<file path="src/rtl/bcd_xs3_serial_conv.sv">
// ---------------------------------------------------------------------------
// bcd_xs3_serial_conv
//
// Sequential BCD <-> Excess-3 converter. A packed word of DIGITS 4-bit digits
// is accepted over a valid/ready handshake and converted one digit per clock,
// least-significant digit first. Each digit is range-checked; an invalid
// digit produces 4'hF in its result slot, and the index of the lowest invalid
// digit is reported on err_pos.
//
// Parameters:
//   DIGITS   number of 4-bit digits per word (1..16)
//   PW       width of err_pos, max(1, $clog2(DIGITS))
//
// Ports:
//   clk        clock, rising-edge active
//   rst        synchronous active-high reset
//   in_valid   input word present
//   in_ready   block can accept a word (IDLE only, low while rst is high)
//   mode       0 = BCD->XS3, 1 = XS3->BCD, sampled together with din
//   din        input digits, digit i at din[4i+3:4i]
//   out_valid  result available (DONE only)
//   out_ready  consumer accepts the result
//   dout       converted digits, same packing as din
//   err        at least one input digit was out of range
//   err_pos    index of the lowest invalid digit, 0 when err is 0
// ---------------------------------------------------------------------------
module bcd_xs3_serial_conv #(
  parameter int DIGITS = 4,
  localparam int PW = (DIGITS > 1) ? $clog2(DIGITS) : 1
) (
  input  logic                  clk,
  input  logic                  rst,
  input  logic                  in_valid,
  output logic                  in_ready,
  input  logic                  mode,
  input  logic [4*DIGITS-1:0]   din,
  output logic                  out_valid,
  input  logic                  out_ready,
  output logic [4*DIGITS-1:0]   dout,
  output logic                  err,
  output logic [PW-1:0]         err_pos
);

  typedef enum logic [1:0] {
    IDLE,
    CONV,
    DONE
  } state_t;

  state_t state_q;
  state_t state_d;

  logic [4*DIGITS-1:0] word_q;
  logic                mode_q;
  logic [4*DIGITS-1:0] dout_q;
  logic                err_q;
  logic [PW-1:0]       err_pos_q;
  logic [PW-1:0]       cnt_q;

  logic                accept;
  logic                last_digit;
  logic [3:0]          cur_digit;
  logic                digit_ok;
  logic [3:0]          conv_res;

  // The counter shares err_pos's width: it only ever needs to index
  // DIGITS-1, and the first invalid index is copied straight from it.
  assign last_digit = (cnt_q == PW'(DIGITS - 1));
  assign accept     = in_valid & in_ready;

  // State register.
  always_ff @(posedge clk) begin
    if (rst) begin
      state_q <= IDLE;
    end else begin
      state_q <= state_d;
    end
  end

  // Next-state and handshake outputs. in_ready is gated by rst so that
  // no word is accepted on the same edge that resets the block.
  always_comb begin
    state_d   = state_q;
    in_ready  = 1'b0;
    out_valid = 1'b0;
    case (state_q)
      IDLE: begin
        in_ready = ~rst;
        if (accept) begin
          state_d = CONV;
        end
      end
      CONV: begin
        if (last_digit) begin
          state_d = DONE;
        end
      end
      DONE: begin
        out_valid = 1'b1;
        if (out_ready) begin
          state_d = IDLE;
        end
      end
      default: begin
        state_d = IDLE;
      end
    endcase
  end

  // Select the digit under conversion and compute its result. Wrapping
  // modulo 16 falls out of the 4-bit adder; out-of-range digits are
  // replaced by 4'hF.
  always_comb begin
    cur_digit = '0;
    digit_ok  = 1'b0;
    conv_res  = '0;
    for (int i = 0; i < DIGITS; i++) begin
      if (cnt_q == PW'(i)) begin
        cur_digit = word_q[4*i +: 4];
      end
    end
    if (!mode_q) begin
      digit_ok = (cur_digit <= 4'd9);
      conv_res = cur_digit + 4'd3;
    end else begin
      digit_ok = (cur_digit >= 4'd3) && (cur_digit <= 4'd12);
      conv_res = cur_digit - 4'd3;
    end
    if (!digit_ok) begin
      conv_res = 4'hF;
    end
  end

  // Datapath: capture on accept, fill one result digit per CONV cycle,
  // hold everything in DONE and IDLE until the next accept clears it.
  always_ff @(posedge clk) begin
    if (rst) begin
      word_q    <= '0;
      mode_q    <= 1'b0;
      dout_q    <= '0;
      err_q     <= 1'b0;
      err_pos_q <= '0;
      cnt_q     <= '0;
    end else begin
      case (state_q)
        IDLE: begin
          if (accept) begin
            word_q    <= din;
            mode_q    <= mode;
            dout_q    <= '0;
            err_q     <= 1'b0;
            err_pos_q <= '0;
            cnt_q     <= '0;
          end
        end
        CONV: begin
          for (int i = 0; i < DIGITS; i++) begin
            if (cnt_q == PW'(i)) begin
              dout_q[4*i +: 4] <= conv_res;
            end
          end
          // Only the first invalid digit records its position.
          if (!digit_ok && !err_q) begin
            err_q     <= 1'b1;
            err_pos_q <= cnt_q;
          end
          if (!last_digit) begin
            cnt_q <= cnt_q + PW'(1);
          end
        end
        default: begin
        end
      endcase
    end
  end

  assign dout    = dout_q;
  assign err     = err_q;
  assign err_pos = err_pos_q;

endmodule

</file>
<file path="config.mk">
export PLATFORM = asap7
export DESIGN_NAME = bcd_xs3_serial_conv
export DESIGN_NICKNAME = d
export VERILOG_FILES = /design/src/rtl/bcd_xs3_serial_conv.sv
export SDC_FILE = /design/constraint.sdc
export NUM_CORES = 1
export LEC_CHECK = 0
export BUFFER_PORTS_ARGS = -buffer_cell BUFx4_ASAP7_75t_R
export CAP_MARGIN = 10
export CELL_PAD_IN_SITES_DETAIL_PLACEMENT = 0
export CELL_PAD_IN_SITES_GLOBAL_PLACEMENT = 1
export CORE_MARGIN = 1
export CORE_UTILIZATION = 45
export CORNER = WC
export DETAILED_ROUTE_END_ITERATION = 8
export GPL_ROUTABILITY_DRIVEN = 0
export PLACE_DENSITY_LB_ADDON = 0.1
export SYNTH_ARGS = -nofsm -noshare
export SYNTH_HDL_FRONTEND = slang
export SYNTH_SLANG_ARGS = --single-unit
</file>
<file path="constraint.sdc">
# times in ps, capacitances in fF
create_clock -name clk -period 540 [get_ports clk]
set_clock_uncertainty 10 [all_clocks]
set_input_delay 54 -clock clk [delete_from_list [all_inputs] [get_ports clk]]
set_output_delay 54 -clock clk [all_outputs]
set_load 1 [all_outputs]
</file>
* After elaboration in Yosys (flattened, before gate mapping) *
Cells that the tools add are included.

storage, ports and cells
  register bits = 40
  bits of input ports = 21
  word-level logic and storage cells = 73

operators by class
  $add $sub $neg = 3
  order comparisons = 3
  equality and inequality tests = 13
  multiplexer cells = 27
  bitwise logic cells = 2
  reductions and logical operators = 15

operators by type and width
  operator               number
  $mux W4                10
  $pmux W16 S2           1
  $reduce_and A3 Y1      7
  $mux W16               1
  $ne A2 B2 Y1 const B   8
  $mux W2                6
  $le A4 B4 Y1 const B   2
  $pmux W2 S2            2
  $eq A2 B2 Y1 const B   3
  $pmux W2 S3            1
  $mux W1                5
  $add A4 B2 Y4 const B  1
  $eq A2 B1 Y1 const B   2
  $ge A4 B2 Y1 const B   1
  $logic_not A2 Y1       2
  $sub A4 B2 Y4 const B  1
  $add A2 B1 Y2 const B  1
  $logic_and A1 B1 Y1    2
  $logic_not A1 Y1       2
  $pmux W1 S2            1
  $reduce_and A2 Y1      1
  $reduce_bool A2 Y1     1
  $and A1 B1 Y1          1
  $not A1 Y1             1

* Logic depth before layout (Yosys ltp) *
Gate-level depths: netlist of the first run.

  depth in word-level cells = 12
  depth in mapped cells = 8

* Worst setup path before layout of the first run *
No wires, ideal clock.

  path kind = register -> register
  start = register cnt_q[1]
  end = register err_pos_q[0] (netlist: err_pos[0])
  library setup time = 28.3 ps
  arrival time = 421.6 ps
  setup slack = 80.1 ps
  cell stages (with the launch flop) = 8
  cell sequence = DFFHQNx1 BUFx6f OA211x2 BUFx6f OR5x1 AO221x1 NAND3x1 AO21x2

on the way
  word-level cells in the longest chain between the ends = 12
  elaborated cells between the ends (all ways) = 17
  those cells by class = order compare (3); eq/ne (4); mux (5); reduce/logical (5)

RTL lines
  element                                              line  text
  start, declared                                      58    logic [PW-1:0] cnt_q;
  start signal, assigned                               168   cnt_q <= cnt_q + PW'(1);
  $logic_not A2 Y1                                     118   if (cnt_q == PW'(i)) begin
  $mux W4 (3 in a row)                                 118
  $mux W4 *                                            118
  $ge A4 B2 Y1 / $le A4 B4 Y1 (equally long branches)  126   digit_ok = (cur_digit >= 4'd3) && (cur_digit <= 4'd12);
  $logic_and A1 B1 Y1                                  126
  $mux W1 *                                            122   if (!mode_q) begin
  $logic_not A1 Y1 *                                   163   if (!digit_ok && !err_q) begin
  $logic_and A1 B1 Y1 *                                163
  $ne A2 B2 Y1 (no source line) *                      -
  $reduce_and A3 Y1 (no source line) *                 -
  end signal, assigned                                 165   err_pos_q <= cnt_q;
  end, declared                                        57    logic [PW-1:0] err_pos_q;

Every way passes the cells marked *; elsewhere a longest branch is shown, timed or not.
A chain may end at the register's enable or synchronous reset.

* Worst setup path after layout of the first run *
  start = register cnt_q[0]
  end = register err_pos_q[1] (netlist: err_pos[1])

The elaborated chain is that of the path after synthesis.

==> impl_results.rst, run 1 <==
.. list-table::
   :header-rows: 1

   * - Metric
     - Value
   * - Min-Delay Path Class
     - primary input to register
   * - Setup total negative slack
     - 0 ps
   * - Final Net Count
     - 337
   * - Simple-gate portion of the synthesized area
     - 22.39%
   * - Clock tree from TritonCTS
     - done
   * - Placed cell area
     - 38.40 µm²
   * - XOR/XNOR share of the synthesized area
     - 0%
   * - Category of the worst setup path capture point
     - register
   * - Peak supply drop
     - 1.193 mV
   * - Starting Density
     - 47.18%
   * - Number of violations of the max-capacitance limit
     - 0
   * - Number of cells upsized or downsized after cts
     - 0
   * - First drt pass iteration count
     - 4
   * - Design area
     - 40.36 µm²
   * - Post-synthesis cell area
     - 34.12 µm²
   * - Total routed wirelength
     - 670 µm
   * - GRT Overall Usage
     - 7.409%
   * - Number of synthesis warnings
     - 1
   * - Number of buffers on the longest clock path
     - 2
   * - Setup bufs post-CTS
     - 0
   * - X dimension of the die
     - 10.71 µm
   * - Worst Setup Path Type
     - register to register
   * - Via Count
     - 2530
   * - Comb pwr share
     - 29.9%
   * - Clock input transition at the sequential cells of the worst setup and hold paths
     - 58 ps
   * - Required arrival time at the worst endpoint
     - 592 ps
   * - Time the final worst path needs with I/O delays and setup
     - 497.1 ps
   * - Filler cell count
     - 405
   * - Hold buffer count at cts
     - 17
   * - Clock buffer count from CTS
     - 5
   * - Total power density per cell area
     - 4129 nW/µm²
   * - Port Buffer Count
     - 41
   * - Layout area overhead
     - 18.29%
   * - FF+latch area
     - 11.66 µm²
   * - Register area share after synthesis
     - 34.19%
   * - Leading cell types in the layout, fill and taps excluded
     - BUFx4, DFFHQNx1, INVx1, BUFx2, OR3x1
   * - Unique cell type count in the Yosys netlist
     - 37
   * - Combinational family with the most area after synthesis
     - compound AO/OA/AOI/OAI gates
   * - Max Fclk
     - 2012 MHz
   * - Syn nets
     - 287
   * - Diodes inserted
     - 0
   * - Maximum number of pins on one net before global-route repair
     - 32
   * - Part of the power in the clock network
     - 23.0%
   * - 1st-iter DRT viols
     - 54
   * - Routed length per instance
     - 1.768 µm
   * - LEAKAGE
     - 521.8 nW
   * - Insertion delay of the later-clocked pin in the worst-skew pair
     - 82 ps
   * - Critical Path Source Type
     - register
   * - Status
     - finished, final reports clean
   * - Setup repair after global routing missed its margin
     - no
   * - DIE AREA
     - 114.6 µm²
   * - Number of vias per cell after detailed routing
     - 6.675
   * - Worst Tran Pin Value
     - 135.7 ps
   * - Number of global-route vias before repair
     - 2286
   * - Switching power
     - 0.05116 mW
   * - Cell chosen for the clock root
     - BUFx2
   * - Most common cell after layout, fill and taps aside
     - BUFx4
   * - Count of unresolved DRC violations after routing
     - 0
   * - Switching Share
     - 30.70%
   * - Final Max Slew Viols
     - 0
   * - Endpoints failing setup
     - 0
   * - Placeable core region
     - 72.32 µm²
   * - H-tree Lvls
     - 2
   * - Part of the total power dissipated in sequential elements
     - 47.1%
   * - DIE HEIGHT
     - 10.71 µm
   * - Post-Synthesis Cells
     - 266
   * - Synthesized-area fraction occupied by adder cells
     - 0.3846%
   * - Worst rel slew slack
     - 57.59%
   * - Number of standard cells in the final layout excluding fillers
     - 379
   * - Number of core rows
     - 31
   * - Critical path fanouts, max
     - 18
   * - Complex-gate fraction of the synthesized area
     - 32.35%
   * - Signal arrival time at the worst endpoint
     - 549 ps
   * - Syn Area/Cell
     - 0.1283 µm²
   * - Detailed placer's ending HPWL
     - 494.1 µm
   * - I/O pin count
     - 42
   * - Footprint of the multi-input gates
     - 18.81 µm²
   * - Final Hold Viols
     - 0
   * - Share of post-route cells with drive strength above 1
     - 39.75%
   * - Design internal power
     - 0.1150 mW
   * - First-pass GRT wire length
     - 1068 µm
   * - Count of antenna-violating nets left after detailed routing
     - 0
   * - Total of flip-flops plus latches after synthesis
     - 40
   * - Portion of the clock cycle consumed by the worst path in the final layout
     - 92.06%
   * - GRT Residual Overflow
     - 0
   * - Number of cells in the design after placement
     - 354
   * - Clock sinks
     - 40
## synth_stat cells
master	number	area [µm²]
AND5x1	2	0.2333
AO21x1	15	1.312
OR4x1	4	0.4082
NOR2x1	10	0.8748
NAND2x1	12	1.050
INVx1	32	1.400
BUFx6f	3	0.4374
OA211x2	8	0.9331
BUFx12f	2	0.5249
NOR3x1	1	0.1604
OA22x2	1	0.1458
OAI22x1	2	0.2916
NAND3x1	1	0.1604
AOI211x1	7	1.225
MAJx2	1	0.1312
AO221x1	1	0.1458
AO33x2	3	0.4374
OA21x2	14	1.429
AND2x2	13	1.137
BUFx3	2	0.1750
AO22x1	1	0.1312
AOI21x1	4	0.4666
OR3x1	19	1.662
AOI221x1	1	0.2041
INVx2	2	0.1166
AOI22x1	3	0.4374
AO21x2	2	0.2041
OR2x2	4	0.3499
BUFx2	12	0.8748
BUFx4f	1	0.1166
OR5x1	1	0.1166
AO211x2	5	1.166
OAI21x1	18	2.100
OA222x2	1	0.1750
AO31x2	1	0.2333
AND3x1	17	1.487
DFFHQNx1	40	11.66
## per-layer routing
metal  routed length [µm]  share of wire [%]  global-route usage [%]
M2                    288                 43                   17.58
M3                    309                 46                   13.76
M4                     45                6.7                   2.344
M5                     26                3.9                   2.513
M6                      0                  0                       0
M7                      0                  0                       0
## stage by stage
step | utilization (%) | power [mW] | hold slack, ps | worst slack, ps
2_1_floorplan | - | 0.1229 | 56.72 | 80.11
3_3_place_gp | 53.10 | 0.1296 | 83.81 | 58.22
3_5_place_dp | 53.10 | 0.1295 | 83.90 | 55.85
4_1_cts | 55.81 | 0.1672 | 16.28 | 43.88
5_1_grt | 55.81 | 0.1720 | 14.40 | 23.73
6_report | 55.81 | 0.1667 | 18.99 | 42.90
## cell type report
class	instances	area share [%]
clock buffer	7	1.590
clock inverter	1	0.1806
inverter	34	3.757
multi-input combinational	172	46.60
sequential	40	28.90
tap	62	4.480
timing repair buffer	63	14.49
## power groups by stage
stage / Combinational (mW) / Sequential [mW] / Clock [mW]
floorplan: 0.0424 / 0.0805 / 0
global placement: 0.0481 / 0.0815 / 0
detailed placement: 0.0480 / 0.0815 / 0
CTS: 0.0498 / 0.0786 / 0.0388
global route: 0.0522 / 0.0789 / 0.0409
finish: 0.0498 / 0.0785 / 0.0384
## cells by family (layout without fill, tap and decap cells)
logic type	Yosys count	after routing
AOI/OAI and AO/OA	87	87
buffers and inverters	54	105
and+or+nand+nor	84	84
adders and majority gates	1	1
DFF	40	40
## worst paths after layout
| check | from | endpoint | depth (start not counted) | slack (ps) |
|---|---|---|---|---|
| worst max-delay path | cnt_q[0] | err_pos[1] | 7 | 43 |
| worst min-delay path | out_ready | state_q[1] | 4 | 19 |
| worst max register to register | cnt_q[0] | err_pos[1] | 7 | 43 |
| worst min register to register | dout[8] | dout[8] | 2 | 83 |
## critical path: stages (launching register included)
cell and delay (ps):
DFFHQNx1 85, BUFx3 54, INVx2 58, AO211x2 72, AND3x1 54, AO221x1 49
AND5x1 65, AO21x2 27
## state kept, by name, summed over array words and instances (netlist names)
register,flops
cnt_q,2
dout,16
err,1
err_pos,2
mode_q,1
state_q,2
word_q,16
No activity file was read; power rests on OpenSTA's default activity.
==> inputs of run 2 (changes only) <==
- clock period: 540 -> 555 ps (I/O delays scaled with it)
==> run 2 against run 1 <==
Sequential power shrank 3%. Via count fell by 0.47%. Critical path depth stayed put. Sequential share of layout area decreased by 0.28 points. Routed wire length shrank 0.90%. Clock power grew 34%. Highest routed layer unchanged.
==> impl_results.rst, run 2 (synthesized netlist as in run 1, its figures left out) <==
.. list-table::
   :header-rows: 1

   * - Metric
     - Value
   * - Status
     - finished, final reports clean
   * - Worst R2R End
     - err_pos[0]
   * - Required arrival time at the worst endpoint
     - 607 ps (+16 ps)
   * - Max Used Layer
     - M5
   * - Time the final worst path needs with I/O delays and setup
     - 493.3 ps (-3.808 ps)
   * - Count of unresolved DRC violations after routing
     - 0 (unchanged)
   * - Placeable core region
     - 72.32 µm² (unchanged)
   * - Worst Setup Path Type
     - register to register
   * - DIE HEIGHT
     - 10.71 µm (unchanged)
   * - Detailed placer's ending HPWL
     - 493.3 µm (-0.16%)
   * - Leading cell types in the layout, fill and taps excluded
     - BUFx4, DFFHQNx1, INVx1, BUFx2, OR3x1
   * - Routed wire length on M3
     - 308 µm (-0.32%)
   * - Clock sinks
     - 40 (unchanged)
   * - H-tree Lvls
     - 2 (unchanged)
   * - Cell count of the worst reg-to-reg path
     - 7 (unchanged)
   * - Filler cell count
     - 432 (+6.7%)
   * - Launch point of the worst hold path
     - out_ready
   * - Final Max Slew Viols
     - 0 (unchanged)
   * - Worst rel slew slack
     - 53.18% (-4.4 points)
   * - GRT Residual Overflow
     - 0 (unchanged)
   * - First drt pass iteration count
     - 4 (unchanged)
   * - Insertion delay of the later-clocked pin in the worst-skew pair
     - 83 ps (about the same)
   * - Worst Tran Pin Value
     - 149.8 ps (+14.12 ps)
   * - X dimension of the die
     - 10.71 µm (unchanged)
   * - Setup repair after global routing missed its margin
     - no
   * - Clock buffer count from CTS
     - 5 (unchanged)
   * - Peak supply drop
     - 1.061 mV (-11%)
   * - Critical path fanouts, max
     - 13 (-5)
   * - Reg-to-reg slack, setup
     - 62 ps (+19 ps)
   * - Final Net Count
     - 338 (+0.30%)
   * - Clock tree from TritonCTS
     - done
   * - Portion of the clock cycle consumed by the worst path in the final layout
     - 88.88% (-3.2 points)
   * - Number of violations of the max-capacitance limit
     - 0 (unchanged)
   * - FF+latch area
     - 11.66 µm² (unchanged)
   * - Clock input transition at the sequential cells of the worst setup and hold paths
     - 62 ps (+5 ps)
   * - 1st-iter DRT viols
     - 54 (unchanged)
   * - DIE AREA
     - 114.6 µm² (unchanged)
   * - Port Buffer Count
     - 41 (unchanged)
   * - WHS Endpoint
     - state_q[1]
   * - Number of buffers on the longest clock path
     - 2 (unchanged)
   * - I/O pin count
     - 42 (unchanged)
   * - DR WL M4
     - 49 µm (+8.9%)
   * - Reg-to-reg critical path startpoint
     - cnt_q[0]
   * - First-pass GRT wire length
     - 1083 µm (+1.4%)
   * - Number of cells in the design after placement
     - 355 (+0.28%)
   * - Post-route setup slack
     - 61.70 ps (+18.81 ps)
   * - Maximum number of pins on one net before global-route repair
     - 32 (unchanged)
   * - Worst slack at placement
     - 74.95 ps (+19.10 ps)
   * - Final Hold Viols
     - 0 (unchanged)
   * - Total routed wirelength
     - 664 µm (-0.90%)
   * - Layout area overhead
     - 19.45%
   * - Endpoints failing setup
     - 0 (unchanged)
   * - Setup bufs post-CTS
     - 0 (unchanged)
   * - Max Fclk
     - 2027 MHz (+0.77%)
   * - Category of the worst setup path capture point
     - register
   * - Routed length per instance
     - 1.747 µm (-1.2%)
   * - Cell chosen for the clock root
     - BUFx2
   * - Wire length on M2
     - 284 µm (-1.4%)
   * - LEAKAGE
     - 530.8 nW (+1.7%)
   * - Number of global-route vias before repair
     - 2370 (+3.7%)
   * - Number of core rows
     - 31 (unchanged)
   * - Setup total negative slack
     - 0 ps (unchanged)
   * - Footprint of the multi-input gates
     - 18.81 µm² (unchanged)
   * - Starting Density
     - 47.18% (unchanged)
   * - Number of cells on the worst hold path
     - 4 (unchanged)
   * - Number of standard cells in the final layout excluding fillers
     - 380 (+0.26%)
   * - Diodes inserted
     - 0 (unchanged)
   * - Min-Delay Path Class
     - primary input to register
   * - Count of antenna-violating nets left after detailed routing
     - 0 (unchanged)
   * - Signal arrival time at the worst endpoint
     - 546 ps (-3 ps)
   * - Critical Path Source Type
     - register
   * - Number of vias per cell after detailed routing
     - 6.626 (-0.74%)
   * - GRT Overall Usage
     - 7.516% (+0.11 points)
   * - Via Count
     - 2518 (-0.47%)
   * - Most common cell after layout, fill and taps aside
     - BUFx4
   * - Design area
     - 40.75 µm² (+0.98%)
   * - Total power density per cell area
     - 4324 nW/µm² (+4.7%)
   * - Placed cell area
     - 38.43 µm² (about the same)
   * - Share of post-route cells with drive strength above 1
     - 39.94% (+0.19 points)
## run 2: changes by cell type in the layout (fill, tap and decap cells not counted)
| cell | before | now |
|---|---|---|
| BUFx5 | 1 | 0 |
| BUFx2 | 26 | 27 |
| BUFx24 | 0 | 1 |
## run 2: where the power goes
group          switching (mW)  internal [mW]
registers             0.00345         0.0729
logic                  0.0239         0.0239
clock network          0.0236         0.0279
total                  0.0509          0.125
## run 2: layer usage
metal	global-route usage (%)	vias up
M2	17.60	1348
M5	2.251	0
M1	-	1032
M7	0	-
M4	2.813	32
M6	0	0
M3	14.04	106
## run 2: how the worst max path moves through the flow
stage | start | end | slack (ps)
after floorplan | cnt_q[1] | err_pos[0] | 95
after global placement | cnt_q[0] | err_pos[0] | 80
after detailed placement | cnt_q[0] | err_pos[1] | 75
after CTS | cnt_q[0] | err_pos[0] | 62
after global routing | cnt_q[0] | err_pos[1] | 44
final | cnt_q[0] | err_pos[0] | 62
## run 2: repair_timing
action,in CTS,in global routing
hold endpoints to repair,17,0
hold buffers,17,0
gates resized for setup,0,0
## run 2: critical path, cell delays in order (launching register included)
cell and delay (ps):
DFFHQNx1 91, BUFx2 59, NAND2x1 19, OA211x2 81, OR5x1 73, AO221x1 60, NAND3x1 42, AO21x2 37
## run 2: metrics by stage
stage               power, mW  hold slack, ps  utilization, %
floorplan              0.1196           58.22               -
global placement       0.1263           83.14           53.15
detailed placement     0.1260           82.93           53.15
CTS                    0.1771           16.72           56.35
global route           0.1820           12.32           56.35
finish                 0.1762           17.33           56.35
## run 2: layout make-up
cell class / count / area share [%]
timing repair buffer: 64 / 14.42
sequential: 40 / 28.62
clock buffer: 7 / 2.469
multi-input combinational: 172 / 46.15
inverter: 34 / 3.721
clock inverter: 1 / 0.1789
tap: 62 / 4.436
==> inputs of run 3 (changes only) <==
- CORE_ASPECT_RATIO: unset -> 1.5
- CORE_MARGIN: 1 -> 1.2
- SKIP_LAST_GASP: unset -> 1
==> run 3 against run 2 <==
Flip-flop and latch count unchanged. Highest routed layer unchanged. Core utilization increased by 0.43 points. Die area increased by 8.4%. Maximum frequency decreased by 5.1%. Non-clock buffer count increased by 3. Sequential share of layout area decreased by 0.10 points. Clock power decreased by 35%. Count of clock-buffer cells in the layout unchanged. Power decreased by 10%. Critical path depth decreased by 1. Largest power group unchanged.
==> impl_results.rst, run 3 (synthesized netlist as in run 1, its figures left out) <==
.. list-table::
   :header-rows: 1

   * - Metric
     - Value
   * - Reg-to-reg critical path startpoint
     - cnt_q[0]
   * - First-pass GRT wire length
     - 1106 µm (+2.1%)
   * - Clock sinks
     - 40 (unchanged)
   * - GRT Overall Usage
     - 7.124% (-0.39 points)
   * - Critical path fanouts, max
     - 14 (+1)
   * - Signal arrival time at the worst endpoint
     - 570 ps (+25 ps)
   * - Number of standard cells in the final layout excluding fillers
     - 396 (+4.2%)
   * - DIE HEIGHT
     - 13.06 µm (+22%)
   * - DIE AREA
     - 124.2 µm² (+8.4%)
   * - Cell chosen for the clock root
     - BUFx2
   * - LEAKAGE
     - 524.1 nW (-1.3%)
   * - Placed cell area
     - 39.06 µm² (+1.6%)
   * - Number of violations of the max-capacitance limit
     - 0 (unchanged)
   * - Port Buffer Count
     - 41 (unchanged)
   * - Design area
     - 40.90 µm² (+0.36%)
   * - Status
     - finished, final reports clean
   * - Post-route setup slack
     - 35.40 ps (-26.30 ps)
   * - Diodes inserted
     - 0 (unchanged)
   * - Number of cells on the worst hold path
     - 4 (unchanged)
   * - Insertion delay of the later-clocked pin in the worst-skew pair
     - 81 ps (about the same)
   * - Detailed placer's ending HPWL
     - 534.9 µm (+8.4%)
   * - Filler cell count
     - 438 (+1.4%)
   * - Count of unresolved DRC violations after routing
     - 0 (unchanged)
   * - Share of post-route cells with drive strength above 1
     - 40.31% (+0.38 points)
   * - Via Count
     - 2492 (-1.0%)
   * - Cell count of the worst reg-to-reg path
     - 6 (-1)
   * - Cell with the biggest individual delay on the critical path
     - DFFHQNx1
   * - Max Fclk
     - 1925 MHz (-5.1%)
   * - Worst slack at placement
     - 44.56 ps (-30.39 ps)
   * - X dimension of the die
     - 9.509 µm (-11%)
   * - Routed length per instance
     - 1.750 µm (+0.15%)
   * - Launch point of the worst hold path
     - out_ready
   * - H-tree Lvls
     - 2 (unchanged)
   * - Total routed wirelength
     - 693 µm (+4.4%)
   * - Clock buffer count from CTS
     - 5 (unchanged)
   * - Starting Density
     - 47.37% (+0.19 points)
   * - Min-Delay Path Class
     - primary input to register
   * - GRT Residual Overflow
     - 0 (unchanged)
   * - 1st-iter DRT viols
     - 67 (+24%)
   * - Setup repair after global routing missed its margin
     - no
   * - Time the final worst path needs with I/O delays and setup
     - 519.6 ps (+26.30 ps)
   * - Final Net Count
     - 341 (+0.89%)
   * - Clock tree from TritonCTS
     - done
   * - Largest stage delay on the critical path
     - 149 ps (+58 ps)
   * - Number of buffers on the longest clock path
     - 2 (unchanged)
   * - Peak supply drop
     - 0.9566 mV (-9.8%)
   * - Placeable core region
     - 72.03 µm² (-0.40%)
   * - Final Hold Slack
     - 21.67 ps (+4.344 ps)
   * - Worst Tran Pin Value
     - 193.8 ps (+44.03 ps)
   * - WHS Endpoint
     - state_q[1]
   * - Number of vias per cell after detailed routing
     - 6.293 (-5.0%)
   * - Number of cells in the design after placement
     - 372 (+4.8%)
   * - Final Hold Viols
     - 0 (unchanged)
   * - Worst R2R End
     - err_pos[1]
   * - Most common cell after layout, fill and taps aside
     - BUFx4
   * - Reg-to-reg slack, setup
     - 35 ps (-26 ps)
   * - Critical Path Source Type
     - register
   * - Number of core rows
     - 38 (+23%)
   * - Layout area overhead
     - 19.87%
   * - Endpoints failing setup
     - 0 (unchanged)
   * - Category of the worst setup path capture point
     - register
   * - Setup total negative slack
     - 0 ps (unchanged)
   * - Total power density per cell area
     - 3878 nW/µm² (-10%)
   * - Clock input transition at the sequential cells of the worst setup and hold paths
     - 54 ps (-9 ps)
   * - Worst Setup Path Type
     - register to register
   * - First drt pass iteration count
     - 4 (unchanged)
   * - I/O pin count
     - 42 (unchanged)
   * - Required arrival time at the worst endpoint
     - 606 ps (about the same)
   * - Portion of the clock cycle consumed by the worst path in the final layout
     - 93.62% (+4.7 points)
   * - Maximum number of pins on one net before global-route repair
     - 32 (unchanged)
   * - Number of global-route vias before repair
     - 2309 (-2.6%)
   * - Count of antenna-violating nets left after detailed routing
     - 0 (unchanged)
   * - Worst rel slew slack
     - 39.42% (-14 points)
   * - Leading cell types in the layout, fill and taps excluded
     - BUFx4, DFFHQNx1, INVx1, BUFx2, OR3x1
   * - Cell-by-cell listing of the critical path
     - INVx2, AO211x2, AND3x1, AO221x1, AND5x1, AO21x2
   * - Final Max Slew Viols
     - 0 (unchanged)
-- run 3: cell count changes in the layout (fill, tap and decap cells not counted) --
| cell | change |
|---|---|
| INVx3 | -1 |
| BUFx2 | +3 |
| BUFx4f | +2 |
| BUFx10 | -1 |
| BUFx24 | -1 |
-- run 3: worst max-delay path: cells and delay by family (launching register included) --
kind	cells	cell delay (ps)
compound gates	3	149
flops	1	149
simple gates	2	119
buf+inv	1	71
-- run 3: stage by stage --
stage | power, mW | utilization (%)
2_1_floorplan | 0.1196 | -
5_1_grt | 0.1641 | 56.78
3_5_place_dp | 0.1266 | 54.23
4_1_cts | 0.1586 | 55.97
6_report | 0.1586 | 56.78
3_3_place_gp | 0.1264 | 54.23
-- run 3: worst max-delay path by stage --
| stage | depth (start not counted) | to | slack [ps] | start |
|---|---|---|---|---|
| 2_1_floorplan | 7 | err_pos[0] | 95 | cnt_q[1] |
| 4_1_cts | 6 | err_pos[1] | 38 | cnt_q[0] |
| 5_1_grt | 6 | err_pos[0] | 23 | cnt_q[0] |
| 3_5_place_dp | 6 | err_pos[1] | 45 | cnt_q[0] |
| 3_3_place_gp | 6 | err_pos[0] | 53 | cnt_q[0] |
| 6_report | 6 | err_pos[1] | 35 | cnt_q[0] |
-- run 3: final cells by class --
cell class	instances	area, µm²	area share, %
Multi-Input combinational cell	172	18.81	45.99
Tap cell	76	2.216	5.419
Inverter	34	1.516	3.708
Sequential cell	40	11.66	28.52
Timing Repair Buffer	67	6.094	14.90
Clock buffer	7	0.5978	1.462
-- run 3: what timing repair did --
item                       CTS  global route
hold buffers                 9             8
setup endpoints to repair    0             0
setup buffers                0             0
hold endpoints to repair     9             8
resized for setup            0             0
-- run 3: power breakdown --
group / switching (mW) / internal, mW
Sequential: 0.00355 / 0.0729
Clock: 0.0210 / 0.0123
Combinational: 0.0242 / 0.0241
-- run 3: per-layer routing --
layer / track usage [%] / share of wire (%) / up-vias / wire, µm
M1: - / - / 1037 / -
M2: 13.09 / 35 / 1356 / 242
M3: 16.23 / 55 / 77 / 381
M4: 2.434 / 6.5 / 22 / 45
M5: 2.653 / 3.5 / 0 / 24
M6: 0 / 0 / 0 / 0
M7: 0 / 0 / - / 0
